This run uses the IHP SG13G2 PDK with a modified .lib file. The gates' delay, capacitance and power values were changed, so the results differ from those of the original IHP SG13G2. The other PDK files (.lef, .gds, wire RC) are unchanged.

$ cat src/rtl/regfile_wb_arbiter.sv
// regfile_wb_arbiter
// Arbitrates two writeback requesters (A: ALU, B: memory/load) onto a single
// register-file write port through a small in-order FIFO.
//
// Parameters:
//   DATA_W  register data width
//   ADDR_W  register index width (2**ADDR_W registers)
//   DEPTH   write-queue entries (power of two, 2..8)
// Ports:
//   clk                      single rising-edge clock
//   rst                      synchronous, active-low reset
//   a_valid/a_rd/a_data      requester A write request
//   a_ready                  A's write is accepted this cycle (combinational)
//   b_valid/b_rd/b_data      requester B write request
//   b_ready                  B's write is accepted this cycle (combinational)
//   hold                     register-file write port unavailable this cycle
//   rf_we/rf_rd/rf_data      registered write to the register file
//   pend                     mask of registers with a queued or presented write
//   q_count                  current queue occupancy
module regfile_wb_arbiter #(
    parameter int DATA_W = 32,
    parameter int ADDR_W = 5,
    parameter int DEPTH  = 2
) (
    input  logic                      clk,
    input  logic                      rst,
    input  logic                      a_valid,
    input  logic [ADDR_W-1:0]         a_rd,
    input  logic [DATA_W-1:0]         a_data,
    output logic                      a_ready,
    input  logic                      b_valid,
    input  logic [ADDR_W-1:0]         b_rd,
    input  logic [DATA_W-1:0]         b_data,
    output logic                      b_ready,
    input  logic                      hold,
    output logic                      rf_we,
    output logic [ADDR_W-1:0]         rf_rd,
    output logic [DATA_W-1:0]         rf_data,
    output logic [(2**ADDR_W)-1:0]    pend,
    output logic [$clog2(DEPTH):0]    q_count
);

    localparam int PTR_W = $clog2(DEPTH);
    localparam int CNT_W = PTR_W + 1;
    localparam int NREG  = 2**ADDR_W;

    logic [ADDR_W-1:0] rd_q_r   [DEPTH];
    logic [DATA_W-1:0] data_q_r [DEPTH];
    logic [DEPTH-1:0]  valid_r;
    logic [PTR_W-1:0]  head_r;
    logic [PTR_W-1:0]  tail_r;
    logic [CNT_W-1:0]  count_r;
    // 1 means B wins the next tie; cleared by reset so A wins first.
    logic              prio_b_r;

    logic              rf_we_r;
    logic [ADDR_W-1:0] rf_rd_r;
    logic [DATA_W-1:0] rf_data_r;

    logic              full_s;
    logic              a_ready_s;
    logic              b_ready_s;
    logic              acc_a_s;
    logic              acc_b_s;
    logic [ADDR_W-1:0] in_rd_s;
    logic [DATA_W-1:0] in_data_s;
    logic              push_s;
    logic              pop_s;
    logic [NREG-1:0]   pend_s;

    // Grant selection: nothing is accepted in reset or when the queue is full,
    // even if the head pops this cycle (keeps the ready path off the hold input).
    always_comb begin
        full_s    = (count_r == CNT_W'(DEPTH));
        a_ready_s = 1'b0;
        b_ready_s = 1'b0;
        if (!rst || full_s) begin
            a_ready_s = 1'b0;
            b_ready_s = 1'b0;
        end else if (a_valid && b_valid) begin
            a_ready_s = !prio_b_r;
            b_ready_s = prio_b_r;
        end else begin
            a_ready_s = a_valid;
            b_ready_s = b_valid;
        end
    end

    // Accepted-transfer decode; writes to r0 are accepted but never queued.
    always_comb begin
        acc_a_s   = a_valid && a_ready_s;
        acc_b_s   = b_valid && b_ready_s;
        in_rd_s   = acc_a_s ? a_rd   : b_rd;
        in_data_s = acc_a_s ? a_data : b_data;
        push_s    = (acc_a_s || acc_b_s) && (in_rd_s != {ADDR_W{1'b0}});
        pop_s     = !hold && (count_r != {CNT_W{1'b0}});
    end

    // Queue pointers, occupancy, per-slot valid bits and round-robin pointer.
    always_ff @(posedge clk) begin
        if (!rst) begin
            head_r   <= {PTR_W{1'b0}};
            tail_r   <= {PTR_W{1'b0}};
            count_r  <= {CNT_W{1'b0}};
            valid_r  <= {DEPTH{1'b0}};
            prio_b_r <= 1'b0;
        end else begin
            // Push and pop never target the same slot: a push needs a non-full
            // queue and a pop needs a non-empty one, so head != tail when both.
            if (pop_s) begin
                valid_r[head_r] <= 1'b0;
                head_r          <= head_r + PTR_W'(1);
            end
            if (push_s) begin
                valid_r[tail_r] <= 1'b1;
                tail_r          <= tail_r + PTR_W'(1);
            end
            case ({push_s, pop_s})
                2'b10:   count_r <= count_r + CNT_W'(1);
                2'b01:   count_r <= count_r - CNT_W'(1);
                default: count_r <= count_r;
            endcase
            if (acc_a_s) begin
                prio_b_r <= 1'b1;
            end else if (acc_b_s) begin
                prio_b_r <= 1'b0;
            end else begin
                prio_b_r <= prio_b_r;
            end
        end
    end

    // Queue payload storage; contents are qualified by valid_r so no reset needed.
    always_ff @(posedge clk) begin
        if (push_s) begin
            rd_q_r[tail_r]   <= in_rd_s;
            data_q_r[tail_r] <= in_data_s;
        end
    end

    // Register-file write stage: one-cycle we pulse per pop, index/data hold otherwise.
    always_ff @(posedge clk) begin
        if (!rst) begin
            rf_we_r   <= 1'b0;
            rf_rd_r   <= {ADDR_W{1'b0}};
            rf_data_r <= {DATA_W{1'b0}};
        end else if (pop_s) begin
            rf_we_r   <= 1'b1;
            rf_rd_r   <= rd_q_r[head_r];
            rf_data_r <= data_q_r[head_r];
        end else begin
            rf_we_r   <= 1'b0;
        end
    end

    // Pending mask over valid queue slots plus the write being presented.
    always_comb begin
        pend_s = {NREG{1'b0}};
        for (int i = 0; i < DEPTH; i++) begin
            pend_s[rd_q_r[i]] = pend_s[rd_q_r[i]] | valid_r[i];
        end
        pend_s[rf_rd_r] = pend_s[rf_rd_r] | rf_we_r;
        pend_s[0]       = 1'b0;
    end

    assign a_ready = a_ready_s;
    assign b_ready = b_ready_s;
    assign rf_we   = rf_we_r;
    assign rf_rd   = rf_rd_r;
    assign rf_data = rf_data_r;
    assign pend    = pend_s;
    assign q_count = count_r;

endmodule

$ cat config.mk
export PLATFORM = ihp-sg13g2
export DESIGN_NAME = regfile_wb_arbiter
export DESIGN_NICKNAME = d
export VERILOG_FILES = /design/src/rtl/regfile_wb_arbiter.sv
export SDC_FILE = /design/constraint.sdc
export NUM_CORES = 1
export LEC_CHECK = 0
export BUFFER_PORTS_ARGS = -buffer_cell sg13g2_buf_2
export CAP_MARGIN = 20
export CORE_UTILIZATION = 30
export DETAILED_ROUTE_END_ITERATION = 10
export LIB_FILES = /design/modified/sg13g2_stdcell_typ_1p20V_25C.lib
export REMOVE_ABC_BUFFERS = 1
export SKIP_LAST_GASP = 1
export SYNTH_ARGS = -nofsm -noshare
export SYNTH_HDL_FRONTEND = slang
export SYNTH_SLANG_ARGS = --single-unit
export TNS_END_PERCENT = 5
$ cat constraint.sdc
create_clock -name clk -period 1.87 [get_ports clk]
set_input_delay 0 -clock clk [delete_from_list [all_inputs] [get_ports clk]]
set_output_delay 0 -clock clk [all_outputs]
set_load 0.02 [all_outputs]
$ cat ihp-sg13g2_excerpts/config.mk
# Excerpt of ihp-sg13g2/config.mk
# A value set with ?= is a default, which the design's own settings replace.
export DONT_USE_CELLS += \
sg13g2_lgcp_1 \
sg13g2_sighold \
sg13g2_slgcp_1 \
sg13g2_dfrbp_2
export MIN_ROUTING_LAYER    ?= Metal2
export MAX_ROUTING_LAYER    ?= Metal5
$ cat ihp-sg13g2_excerpts/tech.lef
# Excerpt of ihp-sg13g2/lef/sg13g2_tech.lef
LAYER Metal2
  TYPE ROUTING ;
  DIRECTION VERTICAL ;
  PITCH 0.48 ;
  WIDTH 0.20 ;
END Metal2
LAYER Metal3
  TYPE ROUTING ;
  DIRECTION HORIZONTAL ;
  PITCH 0.42 ;
  WIDTH 0.20 ;
END Metal3
LAYER Metal4
  TYPE ROUTING ;
  DIRECTION VERTICAL ;
  PITCH 0.48 ;
  WIDTH 0.20 ;
END Metal4
LAYER Metal5
  TYPE ROUTING ;
  DIRECTION HORIZONTAL ;
  PITCH 0.42 ;
  WIDTH 0.20 ;
END Metal5
# Excerpt of ihp-sg13g2/lef/sg13g2_stdcell.lef
SITE CoreSite
  CLASS CORE ;
  SIZE 0.48 BY 3.78 ;
END CoreSite
$ cat ihp-sg13g2_excerpts/setRC.tcl
# Excerpt of ihp-sg13g2/setRC.tcl
# Resistance in kohm and capacitance in pF, per um of wire. Final timing uses extracted values instead.
set_layer_rc -layer Metal2 -resistance 2.53519E-03 -capacitance 1.69121E-04
set_layer_rc -layer Metal3 -resistance 1.54329E-03 -capacitance 1.82832E-04
set_layer_rc -layer Metal4 -resistance 6.31424E-04 -capacitance 1.66454E-04
set_layer_rc -layer Metal5 -resistance 6.84051E-04 -capacitance 8.57431E-05
set_wire_rc -signal -resistance 2.07259E-03 -capacitance 1.73072E-04
set_wire_rc -clock -resistance 2.48603E-03 -capacitance 1.44812E-04
$ cat ihp-sg13g2_excerpts/modified/cells.lib
/* Modified .lib (not the original IHP SG13G2 values) */
/* An excerpt, not the whole library; the values are the modified ones that the flow read. Cells:
   for some kinds of gate, the type with the most total area after synthesis of run 1. It also
   covers part of the worst setup path after layout of run 1. Some of that path's arcs have their
   delay table, with only the index points near the path's slews and loads. Further tables are
   examples, with their first few index points only. Everything else is left out. */
/* /design/modified/sg13g2_stdcell_typ_1p20V_25C.lib (modified) */
library (sg13g2_stdcell_typ_1p20V_25C) {
  delay_model : table_lookup;
  capacitive_load_unit (1,pf);
  leakage_power_unit : "1pW";
  time_unit : "1ns";
  voltage_unit : "1V";
  nom_voltage : 1.2;
  power_lut_template (POWER_7x7ds1) {
    variable_1 : input_transition_time;
    variable_2 : total_output_net_capacitance;
  }
  lu_table_template (TIMING_DELAY_7x7ds1) {
    variable_1 : input_net_transition;
    variable_2 : total_output_net_capacitance;
  }
  power_lut_template (passive_POWER_7x1ds1) {
    variable_1 : input_transition_time;
  }
  cell (sg13g2_a21oi_1) {
    area : 9.072;
    cell_leakage_power : 115.622;
    pin (Y) {
      direction : "output";
      function : "!((A1*A2)+B1)";
      max_capacitance : 0.3;
    }
    pin (A1) {
      direction : "input";
      capacitance : 0.00319476;
    }
    pin (A2) {
      direction : "input";
      capacitance : 0.00323246;
    }
    pin (B1) {
      direction : "input";
      capacitance : 0.00305099;
    }
  }
  cell (sg13g2_a21oi_2) {
    area : 14.5152;
    pin (Y) {
      direction : "output";
      function : "!((A1*A2)+B1)";
      max_capacitance : 0.6;
      timing () {
        related_pin : "A2";
        timing_sense : negative_unate;
        timing_type : combinational;
        cell_fall (TIMING_DELAY_7x7ds1) {
          index_1 ("0.0186, 0.0966");
          index_2 ("0.001, 0.0468");
          values ( \
            "0.0386888, 0.131029", \
            "0.0652655, 0.166546" \
          );
        }
      }
    }
    pin (A1) {
      direction : "input";
      capacitance : 0.00616182;
    }
    pin (A2) {
      direction : "input";
      capacitance : 0.0064451;
    }
    pin (B1) {
      direction : "input";
      capacitance : 0.00597852;
    }
  }
  cell (sg13g2_and2_1) {
    area : 9.072;
    cell_leakage_power : 110.088;
    pin (X) {
      direction : "output";
      function : "(A*B)";
      max_capacitance : 0.3;
      timing () {
        related_pin : "A";
        timing_sense : positive_unate;
        timing_type : combinational;
        cell_rise (TIMING_DELAY_7x7ds1) {
          index_1 ("0.0186, 0.0966");
          index_2 ("0.001, 0.0234");
          values ( \
            "0.0450823, 0.0918558", \
            "0.0669713, 0.114407" \
          );
        }
      }
    }
    pin (A) {
      direction : "input";
      capacitance : 0.0032799;
    }
    pin (B) {
      direction : "input";
      capacitance : 0.00327159;
    }
  }
  cell (sg13g2_buf_1) {
    area : 7.2576;
    cell_leakage_power : 67.2934;
    pin (X) {
      direction : "output";
      function : "A";
      max_capacitance : 0.3;
      timing () {
        related_pin : "A";
        timing_sense : positive_unate;
        timing_type : combinational;
        cell_fall (TIMING_DELAY_7x7ds1) {
          index_1 ("0.0186, 0.0966, 0.174");
          index_2 ("0.001, 0.0234");
          values ( \
            "0.0469015, 0.096023", \
            "0.0760784, 0.126501", \
            "0.0938247, 0.145483" \
          );
        }
      }
    }
    pin (A) {
      direction : "input";
      capacitance : 0.00323665;
    }
  }
  cell (sg13g2_dfrbpq_1) {
    area : 48.9888;
    cell_leakage_power : 536.042;
    pin (Q) {
      direction : "output";
      function : "IQ";
      max_capacitance : 0.3;
      timing () {
        related_pin : "CLK";
        timing_sense : non_unate;
        timing_type : rising_edge;
        cell_rise (TIMING_DELAY_7x7ds1) {
          index_1 ("0.0186, 0.0966");
          index_2 ("0.039, 0.0648");
          values ( \
            "0.156274, 0.198678", \
            "0.178849, 0.221041" \
          );
        }
      }
    }
    pin (CLK) {
      direction : "input";
      capacitance : 0.00268659;
      internal_power () {
        rise_power (passive_POWER_7x1ds1) {
          index_1 ("0.0186, 0.0966");
          values ( \
            "0.00961072, 0.00927463" \
          );
        }
      }
    }
    pin (D) {
      direction : "input";
      capacitance : 0.00137703;
    }
    pin (RESET_B) {
      direction : "input";
      capacitance : 0.00493406;
    }
    ff (IQ,IQN) {
      clear : "RESET_B'";
      clocked_on : "CLK";
      next_state : "D";
    }
  }
  cell (sg13g2_inv_1) {
    area : 5.4432;
    cell_leakage_power : 45.3623;
    pin (Y) {
      direction : "output";
      function : "!(A)";
      max_capacitance : 0.3;
      timing () {
        related_pin : "A";
        timing_sense : negative_unate;
        timing_type : combinational;
        cell_rise (TIMING_DELAY_7x7ds1) {
          index_1 ("0.0186, 0.0966, 0.174");
          index_2 ("0.001, 0.0234, 0.039");
          values ( \
            "0.0168631, 0.0696155, 0.105072", \
            "0.0326634, 0.104451, 0.14132", \
            "0.0405566, 0.132045, 0.173214" \
          );
        }
      }
    }
    pin (A) {
      direction : "input";
      capacitance : 0.00326889;
    }
  }
  cell (sg13g2_mux2_1) {
    area : 18.144;
    cell_leakage_power : 248.802;
    pin (X) {
      direction : "output";
      function : "(!S*A0)+(S*A1)";
      max_capacitance : 0.3;
      timing () {
        related_pin : "A1";
        timing_sense : positive_unate;
        timing_type : combinational;
        cell_fall (TIMING_DELAY_7x7ds1) {
          index_1 ("0.0186, 0.0966, 0.174");
          index_2 ("0.001, 0.0234, 0.039");
          values ( \
            "0.0543164, 0.0961901, 0.1172", \
            "0.072058, 0.114485, 0.135603", \
            "0.0855114, 0.129128, 0.150401" \
          );
        }
      }
      internal_power () {
        related_pin : "S";
        rise_power (POWER_7x7ds1) {
          index_1 ("0.0186, 0.0966, 0.174");
          index_2 ("0.001, 0.0234, 0.039");
          values ( \
            "0.00744295, 0.00775504, 0.00777759", \
            "0.00736805, 0.00766432, 0.00771221", \
            "0.00734247, 0.00758068, 0.00763119" \
          );
        }
      }
    }
    pin (A0) {
      direction : "input";
      capacitance : 0.00275274;
    }
    pin (A1) {
      direction : "input";
      capacitance : 0.00285576;
    }
    pin (S) {
      direction : "input";
      capacitance : 0.00499981;
    }
  }
  cell (sg13g2_nand2_1) {
    area : 7.2576;
    cell_leakage_power : 56.8719;
    pin (Y) {
      direction : "output";
      function : "!(A*B)";
      max_capacitance : 0.3;
    }
    pin (A) {
      direction : "input";
      capacitance : 0.00389601;
    }
    pin (B) {
      direction : "input";
      capacitance : 0.00402046;
    }
  }
  cell (sg13g2_nand3_1) {
    area : 9.072;
    pin (Y) {
      direction : "output";
      function : "!(A*B*C)";
      max_capacitance : 0.3;
      timing () {
        related_pin : "C";
        timing_sense : negative_unate;
        timing_type : combinational;
        cell_fall (TIMING_DELAY_7x7ds1) {
          index_1 ("0.174, 0.3294");
          index_2 ("0.001, 0.0234, 0.039");
          values ( \
            "0.0829079, 0.207652, 0.286219", \
            "0.102297, 0.245206, 0.328299" \
          );
        }
      }
    }
    pin (A) {
      direction : "input";
      capacitance : 0.00388769;
    }
    pin (B) {
      direction : "input";
      capacitance : 0.00406281;
    }
    pin (C) {
      direction : "input";
      capacitance : 0.00402188;
    }
  }
  cell (sg13g2_nor2_1) {
    area : 7.2576;
    cell_leakage_power : 57.2172;
    pin (Y) {
      direction : "output";
      function : "!(A+B)";
      max_capacitance : 0.3;
      timing () {
        related_pin : "A";
        timing_sense : negative_unate;
        timing_type : combinational;
        cell_rise (TIMING_DELAY_7x7ds1) {
          index_1 ("0.0186, 0.0966");
          index_2 ("0.001, 0.0234, 0.039");
          values ( \
            "0.0364947, 0.150438, 0.228546", \
            "0.0570812, 0.177515, 0.255885" \
          );
        }
      }
      internal_power () {
        related_pin : "B";
        rise_power (POWER_7x7ds1) {
          index_1 ("0.0186, 0.0966");
          index_2 ("0.001, 0.0234, 0.039");
          values ( \
            "0.00135263, 0.00160562, 0.00160714", \
            "0.00130212, 0.00145224, 0.00147375" \
          );
        }
      }
    }
    pin (A) {
      direction : "input";
      capacitance : 0.00307109;
    }
    pin (B) {
      direction : "input";
      capacitance : 0.00294825;
    }
  }
  cell (sg13g2_o21ai_1) {
    area : 9.072;
    cell_leakage_power : 111.443;
    pin (Y) {
      direction : "output";
      function : "!((A1+A2)*B1)";
      max_capacitance : 0.3;
      timing () {
        related_pin : "A1";
        timing_sense : negative_unate;
        timing_type : combinational;
        cell_rise (TIMING_DELAY_7x7ds1) {
          index_1 ("0.0186, 0.0966, 0.174");
          index_2 ("0.001, 0.0234, 0.039");
          values ( \
            "0.0561469, 0.187847, 0.278027", \
            "0.0800926, 0.215067, 0.305484", \
            "0.0956626, 0.238363, 0.329111" \
          );
        }
      }
    }
    pin (A1) {
      direction : "input";
      capacitance : 0.00428187;
    }
    pin (A2) {
      direction : "input";
      capacitance : 0.00424256;
    }
    pin (B1) {
      direction : "input";
      capacitance : 0.00407623;
    }
  }
  cell (sg13g2_or2_1) {
    area : 9.072;
    cell_leakage_power : 104.554;
    pin (X) {
      direction : "output";
      function : "(A+B)";
      max_capacitance : 0.3;
    }
    pin (A) {
      direction : "input";
      capacitance : 0.0029625;
    }
    pin (B) {
      direction : "input";
      capacitance : 0.00275654;
    }
  }
  cell (sg13g2_or3_1) {
    area : 12.7008;
    pin (X) {
      direction : "output";
      function : "(A+B+C)";
      max_capacitance : 0.3;
      timing () {
        related_pin : "B";
        timing_sense : positive_unate;
        timing_type : combinational;
        cell_rise (TIMING_DELAY_7x7ds1) {
          index_1 ("0.0186, 0.0966");
          index_2 ("0.001, 0.0234");
          values ( \
            "0.0563656, 0.117074", \
            "0.091769, 0.153045" \
          );
        }
      }
    }
    pin (A) {
      direction : "input";
      capacitance : 0.00311308;
    }
    pin (B) {
      direction : "input";
      capacitance : 0.00303316;
    }
    pin (C) {
      direction : "input";
      capacitance : 0.0028837;
    }
  }
  cell (sg13g2_tiehi) {
    area : 7.2576;
    cell_leakage_power : 54.0015;
    pin (L_HI) {
      direction : "output";
      function : "1";
    }
  }
  cell (sg13g2_xor2_1) {
    area : 14.5152;
    cell_leakage_power : 131.22;
    pin (X) {
      direction : "output";
      function : "(A^B)";
      max_capacitance : 0.3;
      timing () {
        related_pin : "A";
        timing_sense : non_unate;
        timing_type : combinational;
        cell_rise (TIMING_DELAY_7x7ds1) {
          index_1 ("0.0186, 0.0966, 0.174");
          index_2 ("0.001, 0.0234, 0.039");
          values ( \
            "0.046981, 0.152534, 0.224826", \
            "0.0698717, 0.179014, 0.251542", \
            "0.08388, 0.201304, 0.274439" \
          );
        }
      }
    }
    pin (A) {
      direction : "input";
      capacitance : 0.00603253;
    }
    pin (B) {
      direction : "input";
      capacitance : 0.00539239;
    }
  }
}
The following results are with the modified .lib, not the original.
# == Word-level counts from Yosys, hierarchy flattened ==
# Memories as Yosys holds them, arrays and structs flattened. A register that Yosys moved wholly into a read port is not among the register bits.
# Cells that the tools add are included.
# totals
mem_count,3
ramBits,74
word_cells,86
romBits,32
ff_bits,8
input_bits,79
# classes
magnitude_cmp,10
n_bitwise,7
add_sub_neg,4
reduce_logical,21
n_eq_ne,3
muxes,32
# mem_list
name,words,width,rd,rd_ports_with_merged_regs,write_ports,line_no,source
data_q_r,2,32,1,1,1,48,logic [DATA_W-1:0] data_q_r [DEPTH];
(name not given),32,1,1,0,0,160,pend_s[rd_q_r[i]] = pend_s[rd_q_r[i]] | valid_r[i];
rd_q_r,2,5,3,1,1,47,logic [ADDR_W-1:0] rd_q_r [DEPTH];
# op_table
operator,count
32-bit bitwise mux,2
32-bit bitwise AND,1
32-bit 2-to-1 mux,1
"5-bit by 6-bit < comparator with 1-bit output, second input constant",3
1-bit 2-to-1 mux,17
1-bit demux with 5-bit select,3
"5-bit by 1-bit >= comparator with 1-bit output, second input constant",3
1-bit binary-select mux with 5-bit select,2
1-bit logical AND,10
2-bit 2-to-1 mux,3
2-bit nonzero test,3
1-bit logical NOT,5
5-bit 2-to-1 mux,1
5-bit nonzero test,1
"2-bit == test, second input constant",2
"1-bit by 2-bit < comparator with 1-bit output, second input constant",2
2-bit case mux with 2 select lines,1
1-bit OR,3
"1-bit adder, second input constant",2
"2-bit by 1-bit adder with 2-bit output, second input constant",1
2-bit bitwise AND,1
1-bit demux with 1-bit select,2
"2-bit by 1-bit == test with 1-bit output, second input constant",1
"1-bit >= comparator, second input constant",2
other kinds (4),5

# == Depth between registers and ports, before layout ==
# Gate-level depths: netlist of run 1.
# An unclocked memory read counts as a cell.
# logic_depth
depth_word,14
ltp_mapped,14
mapped_depth_nobuf,8

# == Worst setup path before layout of run 1 ==
# OpenSTA, ideal clock, no wires.
# synth_timing
path_kind,register to output
startpoint,memory rd_q_r[1][3]
endpoint,output pend[1]
arrival_ns,1.466
path_slack_ns,0.404
stages_incl_launch_ff,15
n_path_buf,6
cell_sequence,dfrbpq_1 > buf_8 > nand3b_1 > buf_8 > or2_2 > o21ai_1 > a221oi_1 > buf_2 > nand3_1 > buf_4 > a221oi_1 > nand4_1 > buf_4 > buf_8 > mux2_1
# synth_lines
item,line_no,source
from (decl),47,
to (decl),39,"output logic [(2**ADDR_W)-1:0] pend,"

# == Cells and area after synthesis of run 1, for the excerpt's cell types ==
# synth_cell_usage
cell_type,count,area_um2
dfrbpq_1,119,5829.7
mux2_1,125,2268.0
nor2_1,133,965.3
a21oi_1,105,952.6
and2_1,48,435.5
buf_1,54,391.9
nand2_1,52,377.4
o21ai_1,37,335.7
nand3_1,36,326.6
or2_1,15,136.1
inv_1,12,65.3
or3_1,5,63.5
xor2_1,4,58.1
a21oi_2,1,14.5
tiehi,1,7.3
other types (21),240,2751.6
total,987,14978.9

# == Cell delays on the worst setup path of the routed design of run 1 ==
# Extracted parasitics: loads include the wires, and delays are computed at the effective capacitance, not at the whole load.
# layout_path_start
path_kind,register to output
launch_clk_at_ns,0.3722
# layout_arcs
cell_type,arc,edges,wire_delay_in_ns,in_slew_ns,fanout,load_cap_pF,arc_delay_ns,t_out_ns
dfrbpq_1,CLK->Q,rise->rise,0.0000,0.0195,8,0.0555,0.1827,0.5549
buf_1,A->X,rise->rise,0.0014,0.1352,3,0.0142,0.1180,0.6744
or3_1,B->X,rise->rise,0.0001,0.0606,1,0.0095,0.0984,0.7730
a21oi_2,A2->Y,rise->fall,0.0001,0.0448,1,0.0144,0.0755,0.8486
a221oi_1,A1->Y,fall->rise,0.0003,0.0642,2,0.0156,0.2419,1.0907
nand3_1,C->Y,rise->fall,0.0003,0.2399,2,0.0086,0.1364,1.2274
a221oi_1,B2->Y,fall->rise,0.0000,0.0906,2,0.0136,0.2351,1.4625
nand4_1,C->Y,rise->fall,0.0002,0.2185,2,0.0121,0.1886,1.6514
buf_4,A->X,fall->fall,0.0001,0.1447,8,0.0491,0.1324,1.7839
buf_1,A->X,fall->fall,0.0005,0.0482,1,0.0061,0.0692,1.8536
mux2_1,A1->X,fall->fall,0.0001,0.0257,1,0.0082,0.0694,1.9231
buf_2,A->X,fall->fall,0.0001,0.0271,1,0.0238,0.0850,2.0082
# layout_capture
arrival_ns,2.0085
t_required_ns,1.8700
path_slack_ns,-0.1385

The following results are with the modified .lib, not the original.
==> results.md, run 1 <==
- Max IR drop VDD: 0.00915 V
- Wire length on Metal4: 2340 um
- Power Total: 10,400 uW
- Share of cells above drive strength 1: 18.9%
- Remaining DRCs: 0
- Num CTS Buffers: 49
- RePlAce Congestion: 0.612
- Area growth syn-to-layout: 39.6%
- Placed Cells: 1,297
- Leak: 1.71 uW
- Post-Route Utilization: 42.8%
- Total grt overflow: 0
- Maximum clock insertion buffer count: 3
- Hold slack: 0.0437 ns
- Port buffer count: 151
- First-pass iteration count of the detailed router: 4
- Die Ht: 258 um
- CTS tree: done
- Final wirelength: 40,300 um
- Post-route insts no fill: 1,494
- Hold Violations, Final: 0
- Critical path, cell by cell: buf_1, or3_1, a21oi_2, a221oi_1, nand3_1, a221oi_1, nand4_1, buf_4, buf_1, mux2_1, buf_2
- Crit path kind: flip-flop to output port
- Initial antenna violation count: 0
- Ys Warns: 1
- GRT Overall Usage: 7.74%
- Power density over cell area: 496 nW/um^2
- Hold Startpoint: a_rd[2]
- Starting Density: 30.7%
- Final slew viol count: 0
- Avg Vias per Cell: 5.93
- Synth area leaders: dfrbpq_1 39%, mux2_1 15%, nor2_1 6.4%, a21oi_1 6.4%, and2_1 2.9%
- Die Wd: 258 um
- Global-route wire length before repair: 60,800 um
- Vias in the first global route: 8,996
- First-iteration detailed-routing DRC count: 504
- Worst slew pin tran: 0.311 ns
- Syn Inst Count: 987
- Slowest CP cell: a221oi_1
- Crit path launch type: flip-flop
- Fmax: 498 MHz
- Status: complete, but fails checks
- Synth top area share: 38.9%
- Wire per inst: 27.0 um
- Worst rel slew slack: 87.6%
- Slack of the critical path: -0.139 ns
- FF-to-FF Start: q_count[0]
- DR vias: 8,860
- Worst-path fanout max: 8
- Period utilisation layout: 107%
- I/O Pins: 153
- Max-cap violations: 0
- Seq/Total Area, Yosys: 38.9%
- Antenna-violating nets left: 0
- Area leader, netlist: dfrbpq_1
- Fin crit period: 2.01 ns
- Wl on Metal2: 19,500 um
- Pins over their fanout limit: 1
- Cell area after synthesis: 15,000 sq um
- FF+latch count, synth: 119
- Setup crit end kind: output port
- Worst-Skew Late Latency: 0.37 ns
- Critical Path RT: 1.87 ns
- Clock transition at path regs: 0.02 ns
- Mean Syn Cell Area: 15.2 sq um
- Die Area: 66,800 sq um
- Clock Tree Root: buf_8
- Clock Sinks: 119
- Metal3 Routed Length: 18,500 um
- # nets final: 1,566
- Clk_skew: 0.00687 ns
- Hpwl dp: 30,400 um
- Bufs and invs on worst path: 4
- Antenna diodes: 0
- Setup Viol. Count Final: 31
- RSZ-0062 raised after global routing: yes
- CP top delay family: compound AO/OA/AOI/OAI gates
- Critical path's largest stage delay: 0.24 ns
- Worst EP arrival: 2.01 ns
- HP Class: primary input to flip-flop
- Failing checks: max-fanout violations, negative setup slack
- Core outline area: 48,800 sq um
- Largest net degree at the start of global routing: 17
- Netlist cell types: 36
- Critical path launch point: rd_q_r[0][1]
- Row Count: 58
- Htree depth: 5
- TAP cells: 0
## state kept, by name (all words and copies together), names as in the netlist
signal    cells
q_count       2
data_q_r     64
tail_r        1
head_r        1
prio_b_r      1
valid_r       2
rd_q_r       10
rf_data      32
rf_rd         5
rf_we         1
## through the flow
step / setup WS [ns] / setup TNS (ns) / instance area, sq um
floorplan: -0.688 / -57.13 / 14900
global placement: 0.0508 / 0 / 17300
detailed placement: 0.0234 / 0 / 17300
CTS: -0.0642 / -0.927 / 20700
global route: -0.253 / -6.29 / 20900
finish: -0.139 / -2.90 / 20900
## path summary, 6_finish.rpt
kind | end | slack, ns | depth (start not counted)
setup / recovery | pend[8] | -0.14 | 11
hold / removal | q_count[0] | 0.04 | 5
setup reg to reg | data_q_r[0][26] | 0.15 | 9
hold reg to reg | data_q_r[0][20] | 0.18 | 1
## final cells by class
class / instances / area [sq um]
clock buffers: 58 / 1570
fillers: 2995 / 27900
inverters: 12 / 65.3
multi-input cells: 762 / 8210
flip-flops and latches: 119 / 5840
tie cells: 120 / 871
repair buffers: 423 / 4360
## per-layer routing
layer   part of all wire (%)  track usage, %  vias up
Metal5                 0.012               0        -
Metal4                   5.8           0.433        2
Metal3                    46            12.8      340
Metal2                    48            18.2     4068
Metal1                     -               -     4450
## cells in the final DEF (no fill, tap or decap), types with 18 or more instances in the layout
| master | n |
|---|---|
| mux2_1 | 125 |
| o21ai_1 | 37 |
| nor4_1 | 18 |
| nand2b_1 | 24 |
| buf_1 | 155 |
| tiehi | 119 |
| a22oi_1 | 22 |
| buf_2 | 179 |
| nor2_1 | 130 |
| nor3_1 | 33 |
| buf_8 | 45 |
| dlygate4sd3_1 | 78 |
| nand3_1 | 36 |
| nand4_1 | 22 |
| dfrbpq_1 | 112 |
| nand2_1 | 47 |
| and2_1 | 48 |
| a21oi_1 | 103 |
## logic make-up after synthesis
family                 synth area share (%)
AND/OR/NAND/NOR                        26.5
AO/OA/AOI/OAI                          12.0
multiplexers                           15.1
flip-flops                             38.9
buffers and inverters                  6.77
XOR/XNOR                              0.581
other                                0.0969
## report_power, final
group,internal [uW],total [uW],switching (uW)
Combinational,1200,2810,1620
Sequential,3780,4130,351
Clock,2260,3430,1170
Total,7230,10400,3140
## Yosys cell counts (all sizes together)
master  instances
nor2          133
tiehi           1
a21oi         106
nand3b         11
and3            6
tielo           1
nand2          52
nor2b          24
nor4           18
mux2          125
buf            92
or2            16
or4             5
dfrbpq        119
nor3           35
and2           48
nand2b         27
xnor2           2
a22oi          22
a21o            8
a221oi         11
inv            12
and4            9
nand4          22
xor2            4
o21ai          37
or3             5
nand3          36
## worst reg2reg max path, stage delays in order (launching register included)
cell and delay, ns:
dfrbpq_1 0.14, nand2b_1 0.10, and2_1 0.08, and2_1 0.13, buf_1 0.20, buf_1 0.23
buf_1 0.22, mux2_1 0.11, dlygate4sd3_1 0.36, mux2_1 0.07
## timing repair
action	in CTS	in global routing
hold buffers	78	0
hold endpoints to repair	88	0
pin swaps	23	15
setup endpoints to repair	31	31
resized for setup	58	19
setup buffers	54	8
No activity file was read; power rests on OpenSTA's default activity.
==> run 2, diff against run 1 <==
- REMOVE_ABC_BUFFERS: 1 -> default
The following results are with the modified .lib, not the original.
==> results.md, run 2 (synthesis gave the netlist of run 1 again) <==
- Status: complete, but fails checks
- Failing checks: max-fanout violations, negative setup slack
- Pre-CTS WS: 0.0839 ns
- Internal power: 7210 uW
- FF-to-FF Start: q_count[0]
- Wire per inst: 26.8 um
- Die Wd: 258 um
- Commonest cells after routing, fill and taps aside: 180 x buf_2, 141 x buf_1, 127 x nor2_1
- Reg power frac: 39.7%
- Die Area: 66,800 sq um
- Clock Sinks: 119
- Wire length on Metal4: 2310 um
- Worst EP arrival: 2.01 ns
- Fin crit period: 2.01 ns
- I/O Pins: 153
- Period utilisation layout: 107%
- Number of flip-flops in the largest register: 64
- Clock power frac: 33.3%
- Share of cells above drive strength 1: 18.8%
- Post-route insts no fill: 1,477
- Largest net degree at the start of global routing: 17
- Maximum clock insertion buffer count: 3
- Initial antenna violation count: 0
- Worst R2R Path Depth: 8
- Switch share: 30.3%
- First-iteration detailed-routing DRC count: 815
- Reg2Reg Capture Point: data_q_r[0][27]
- Slowest CP cell: a221oi_1
- Final wirelength: 39,600 um
- TAP cells: 0
- Vias in the first global route: 9,004
- Hold Startpoint: a_rd[2]
- Power density over cell area: 498 nW/um^2
- Critical path, cell by cell: buf_8, nor2b_2, a22oi_1, o21ai_1, a221oi_1, buf_2, nand3_1, a221oi_1, buf_1, buf_1, nand4_1, a21o_1, buf_2
- Fmax: 498 MHz
- Fillers: 3,019
- Critical Path RT: 1.87 ns
- Max IR drop VDD: 0.00856 V
- Global-route wire length before repair: 61,200 um
- Clock transition at path regs: 0.02 ns
- Row Count: 58
- First-pass iteration count of the detailed router: 5
- CTS tree: done
- Die Ht: 258 um
- DR vias: 8,848
- Remaining DRCs: 0
- Antenna-violating nets left: 0
- Critical path's largest stage delay: 0.21 ns
- DR top layer: Metal5
- Worst-Skew Late Latency: 0.37 ns
- Antenna diodes: 0
- Worst-path fanout max: 6
- Htree depth: 5
- Setup crit end kind: output port
- Wl on Metal2: 20,800 um
- Port buffer count: 151
- Placed Cells: 1,301
- Pins over their fanout limit: 1
- Leading cell type in the layout, fill and taps excluded: buf_2
- Crit path kind: flip-flop to output port
- Clock Tree Root: buf_8
- Worst rel slew slack: 81.5%
- Comb pwr share: 27.0%
- Leak: 1.72 uW
- RSZ-0062 raised after global routing: yes
- Hpwl dp: 30,500 um
- CP top delay family: compound AO/OA/AOI/OAI gates
- Hold depth: 5
- Metal3 Routed Length: 16,400 um
- Hold slack: 0.0434 ns
- Bufs and invs on worst path: 5
- R2r setup slk: 0.37 ns
- Crit path launch type: flip-flop
- Core outline area: 48,800 sq um
- # nets final: 1,549
- Setup_tns: -3.38 ns
- Hold endpoint: q_count[0]
- HP Class: primary input to flip-flop
- Max-cap violations: 0
- Slack of the critical path: -0.140 ns
- GRT Overall Usage: 7.78%
- Clk_skew: 0.00566 ns
- Total grt overflow: 0
- Largest Register: data_q_r
- Worst slew pin tran: 0.463 ns
- Final slew viol count: 0
- Num CTS Buffers: 49
- Avg Vias per Cell: 5.99
- Starting Density: 30.7%
- RePlAce Congestion: 0.570
- Hold Violations, Final: 0
- P_sw: 3140 uW
- Setup Viol. Count Final: 31
- Area growth syn-to-layout: 38.7%
==> run 2: worst max path at each step <==
stage | startpoint | end | slack (ns) | depth (start not counted)
after floorplan | rd_q_r[1][3] | pend[1] | 0.40 | 14
after global placement | rd_q_r[0][4] | pend[6] | 0.08 | 12
after detailed placement | rd_q_r[0][4] | pend[11] | 0.08 | 12
after CTS | rd_q_r[1][1] | pend[29] | -0.09 | 13
after global routing | rd_q_r[0][3] | pend[11] | -0.27 | 12
final | rd_q_r[1][3] | pend[29] | -0.14 | 13
==> run 2: cell type report <==
type,count,area (sq um),share of cell area (%)
Multi-Input combinational cell,762,8220,39.6
Clock buffer,58,1570,7.56
Tie cell,120,871,4.19
Timing Repair Buffer,406,4200,20.2
Inverter,12,65.3,0.314
Sequential cell,119,5840,28.1
==> run 2: timing repair <==
action | CTS | global route
setup buffers | 31 | 9
gates resized for setup | 49 | 12
pin swaps | 18 | 14
hold buffers | 78 | 0
hold endpoints to repair | 81 | 0
endpoints found under the setup margin | 31 | 31
==> run 2: power groups by stage <==
stage	clock [uW]	combinational, uW	sequential (uW)
3_3_place_gp	0	2380	4100
4_1_cts	3460	2680	4120
3_5_place_dp	0	2400	4120
6_report	3440	2790	4110
2_1_floorplan	0	1770	4020
5_1_grt	3620	3020	4180
==> run 2: worst min-delay path, delay by kind of cell <==
family | cells | cell delay, ns
compound gates | 1 | 0.17
buf+inv | 1 | 0.05
simple gates | 2 | 0.08
xor+xnor | 1 | 0.09
==> run 2: through the flow <==
stage,power (uW),utilization (%),area (sq um)
global placement,6480,35.6,17400
floorplan,5800,-,15800
detailed placement,6530,35.6,17400
CTS,10300,42.3,20600
finish,10300,42.5,20800
global route,10800,42.5,20800
==> run 2: routing by layer <==
layer   GRT usage, %  vias to the layer above
Metal1             -                     4424
Metal4         0.304                       16
Metal3          11.7                      379
Metal5             0                        -
Metal2          20.0                     4029
==> run 3, diff against run 2 <==
- clock period: 1.87 -> 1.9 ns (I/O delays scaled with it)
The following results are with the modified .lib, not the original.
==> results.md, run 3 (synthesis gave the netlist of run 1 again) <==
- Clock transition at path regs: 0.02 ns
- Number of flip-flops in the largest register: 64
- Fmax: 498 MHz
- Hpwl dp: 30,600 um
- # nets final: 1,558
- Die Ht: 258 um
- Htree depth: 5
- TAP cells: 0
- Worst-path fanout max: 5
- Wire per inst: 26.7 um
- Worst slew pin tran: 0.576 ns
- HP Class: primary input to flip-flop
- Worst-Skew Late Latency: 0.37 ns
- I/O Pins: 153
- Slack of the critical path: -0.107 ns
- RePlAce Congestion: 0.556
- Failing checks: max-fanout violations, negative setup slack
- Die Area: 66,800 sq um
- Worst rel slew slack: 77.0%
- Setup Viol. Count Final: 31
- Leak: 1.72 uW
- Power density over cell area: 490 nW/um^2
- Initial antenna violation count: 0
- Antenna diodes: 0
- Total grt overflow: 0
- Max IR drop VDD: 0.00730 V
- Core outline area: 48,800 sq um
- Leading cell type in the layout, fill and taps excluded: buf_2
- Max-cap violations: 0
- Maximum clock insertion buffer count: 3
- Starting Density: 30.7%
- Fillers: 2,986
- Critical Path RT: 1.90 ns
- Setup crit end kind: output port
- Final wirelength: 39,600 um
- GRT Overall Usage: 7.75%
- Num CTS Buffers: 49
- Post-Route Utilization: 42.7%
- Reg area: 5840 sq um
- Crit path launch type: flip-flop
- Antenna-violating nets left: 0
- Die Wd: 258 um
- Final slew viol count: 0
- RSZ-0062 raised after global routing: yes
- CTS tree: done
- DR vias: 8,829
- Clock Tree Root: buf_8
- Period utilisation layout: 106%
- Port buffer count: 151
- Row Count: 58
- Power Total: 10,200 uW
- Avg Vias per Cell: 5.94
- Clk_skew: 0.00637 ns
- Share of cells above drive strength 1: 19.0%
- Clock Sinks: 119
- Status: complete, but fails checks
- Remaining DRCs: 0
- First-pass iteration count of the detailed router: 4
- Worst EP arrival: 2.01 ns
- Commonest cells after routing, fill and taps aside: 186 x buf_2, 143 x buf_1, 128 x nor2_1
- Crit path kind: flip-flop to output port
- Largest Register: data_q_r
- Largest net degree at the start of global routing: 17
- Area growth syn-to-layout: 39.1%
- Pins over their fanout limit: 1
- Fin crit period: 2.01 ns
- Global-route wire length before repair: 61,000 um
- First-iteration detailed-routing DRC count: 585
- Multi-input logic area: 8190 sq um
- Vias in the first global route: 8,952
- Hold Violations, Final: 0
-- run 3: cell count changes in the layout (fill, tap and decap cells not counted), sizes merged --
cell and delta:
buf +9
-- run 3: critical path, stage by stage (launching register included) --
cell      delay, ns
dfrbpq_2       0.12
buf_8          0.07
buf_8          0.07
nor3_2         0.17
nand2_1        0.08
a22oi_1        0.14
buf_1          0.09
buf_1          0.06
buf_1          0.06
nor2_1         0.03
nor3_1         0.12
nand4_1        0.25
nor4_1         0.19
a22oi_1        0.11
buf_2          0.11
-- run 3: through the flow --
step	TNS, ns	hold WS, ns	cells	cell area, sq um	setup WS, ns
3_3_place_gp	0	0.136	1300	17300	0.100
5_1_grt	-6.77	0.0437	1486	20800	-0.265
2_1_floorplan	0	0.0571	1105	15800	0.434
6_report	-2.24	0.0260	1486	20800	-0.107
4_1_cts	-2.02	0.00108	1480	20700	-0.101
3_5_place_dp	0	0.138	1300	17300	0.0933
-- run 3: area by class of cell --
cell class / count / area share (%)
repair buffers: 415 / 20.6
inverters: 12 / 0.314
multi-input cells: 762 / 39.3
flip-flops and latches: 119 / 28.1
tie cells: 120 / 4.18
clock buffers: 58 / 7.53
-- run 3: repair_timing --
item	in CTS	in global routing
endpoints found under the hold margin	81	0
setup endpoints to repair	31	31
hold buffers	78	0
gates resized for setup	52	19
pin swaps	20	11
setup buffers	44	6
-- run 3: path summary, 6_finish.rpt --
path | start | endpoint | slack [ns] | cells after the start
setup reg to reg | q_count[0] | data_q_r[1][5] | 0.24 | 9
hold reg to reg | data_q_r[1][8] | data_q_r[1][8] | 0.18 | 1
hold / removal | b_rd[2] | q_count[0] | 0.03 | 5
setup / recovery | rd_q_r[1][2] | pend[25] | -0.11 | 14
-- run 3: routing by layer --
layer,vias to the layer above,track usage [%],wire length [um]
Metal2,4048,19.8,20800
Metal4,3,0.239,2180
Metal5,-,0,13
Metal1,4435,-,-
Metal3,343,11.8,16700
-- run 3: power by group --
group	internal (uW)	switching [uW]	total, uW
Sequential	3720	328	4050
Combinational	1170	1600	2770
Clock	2220	1160	3390
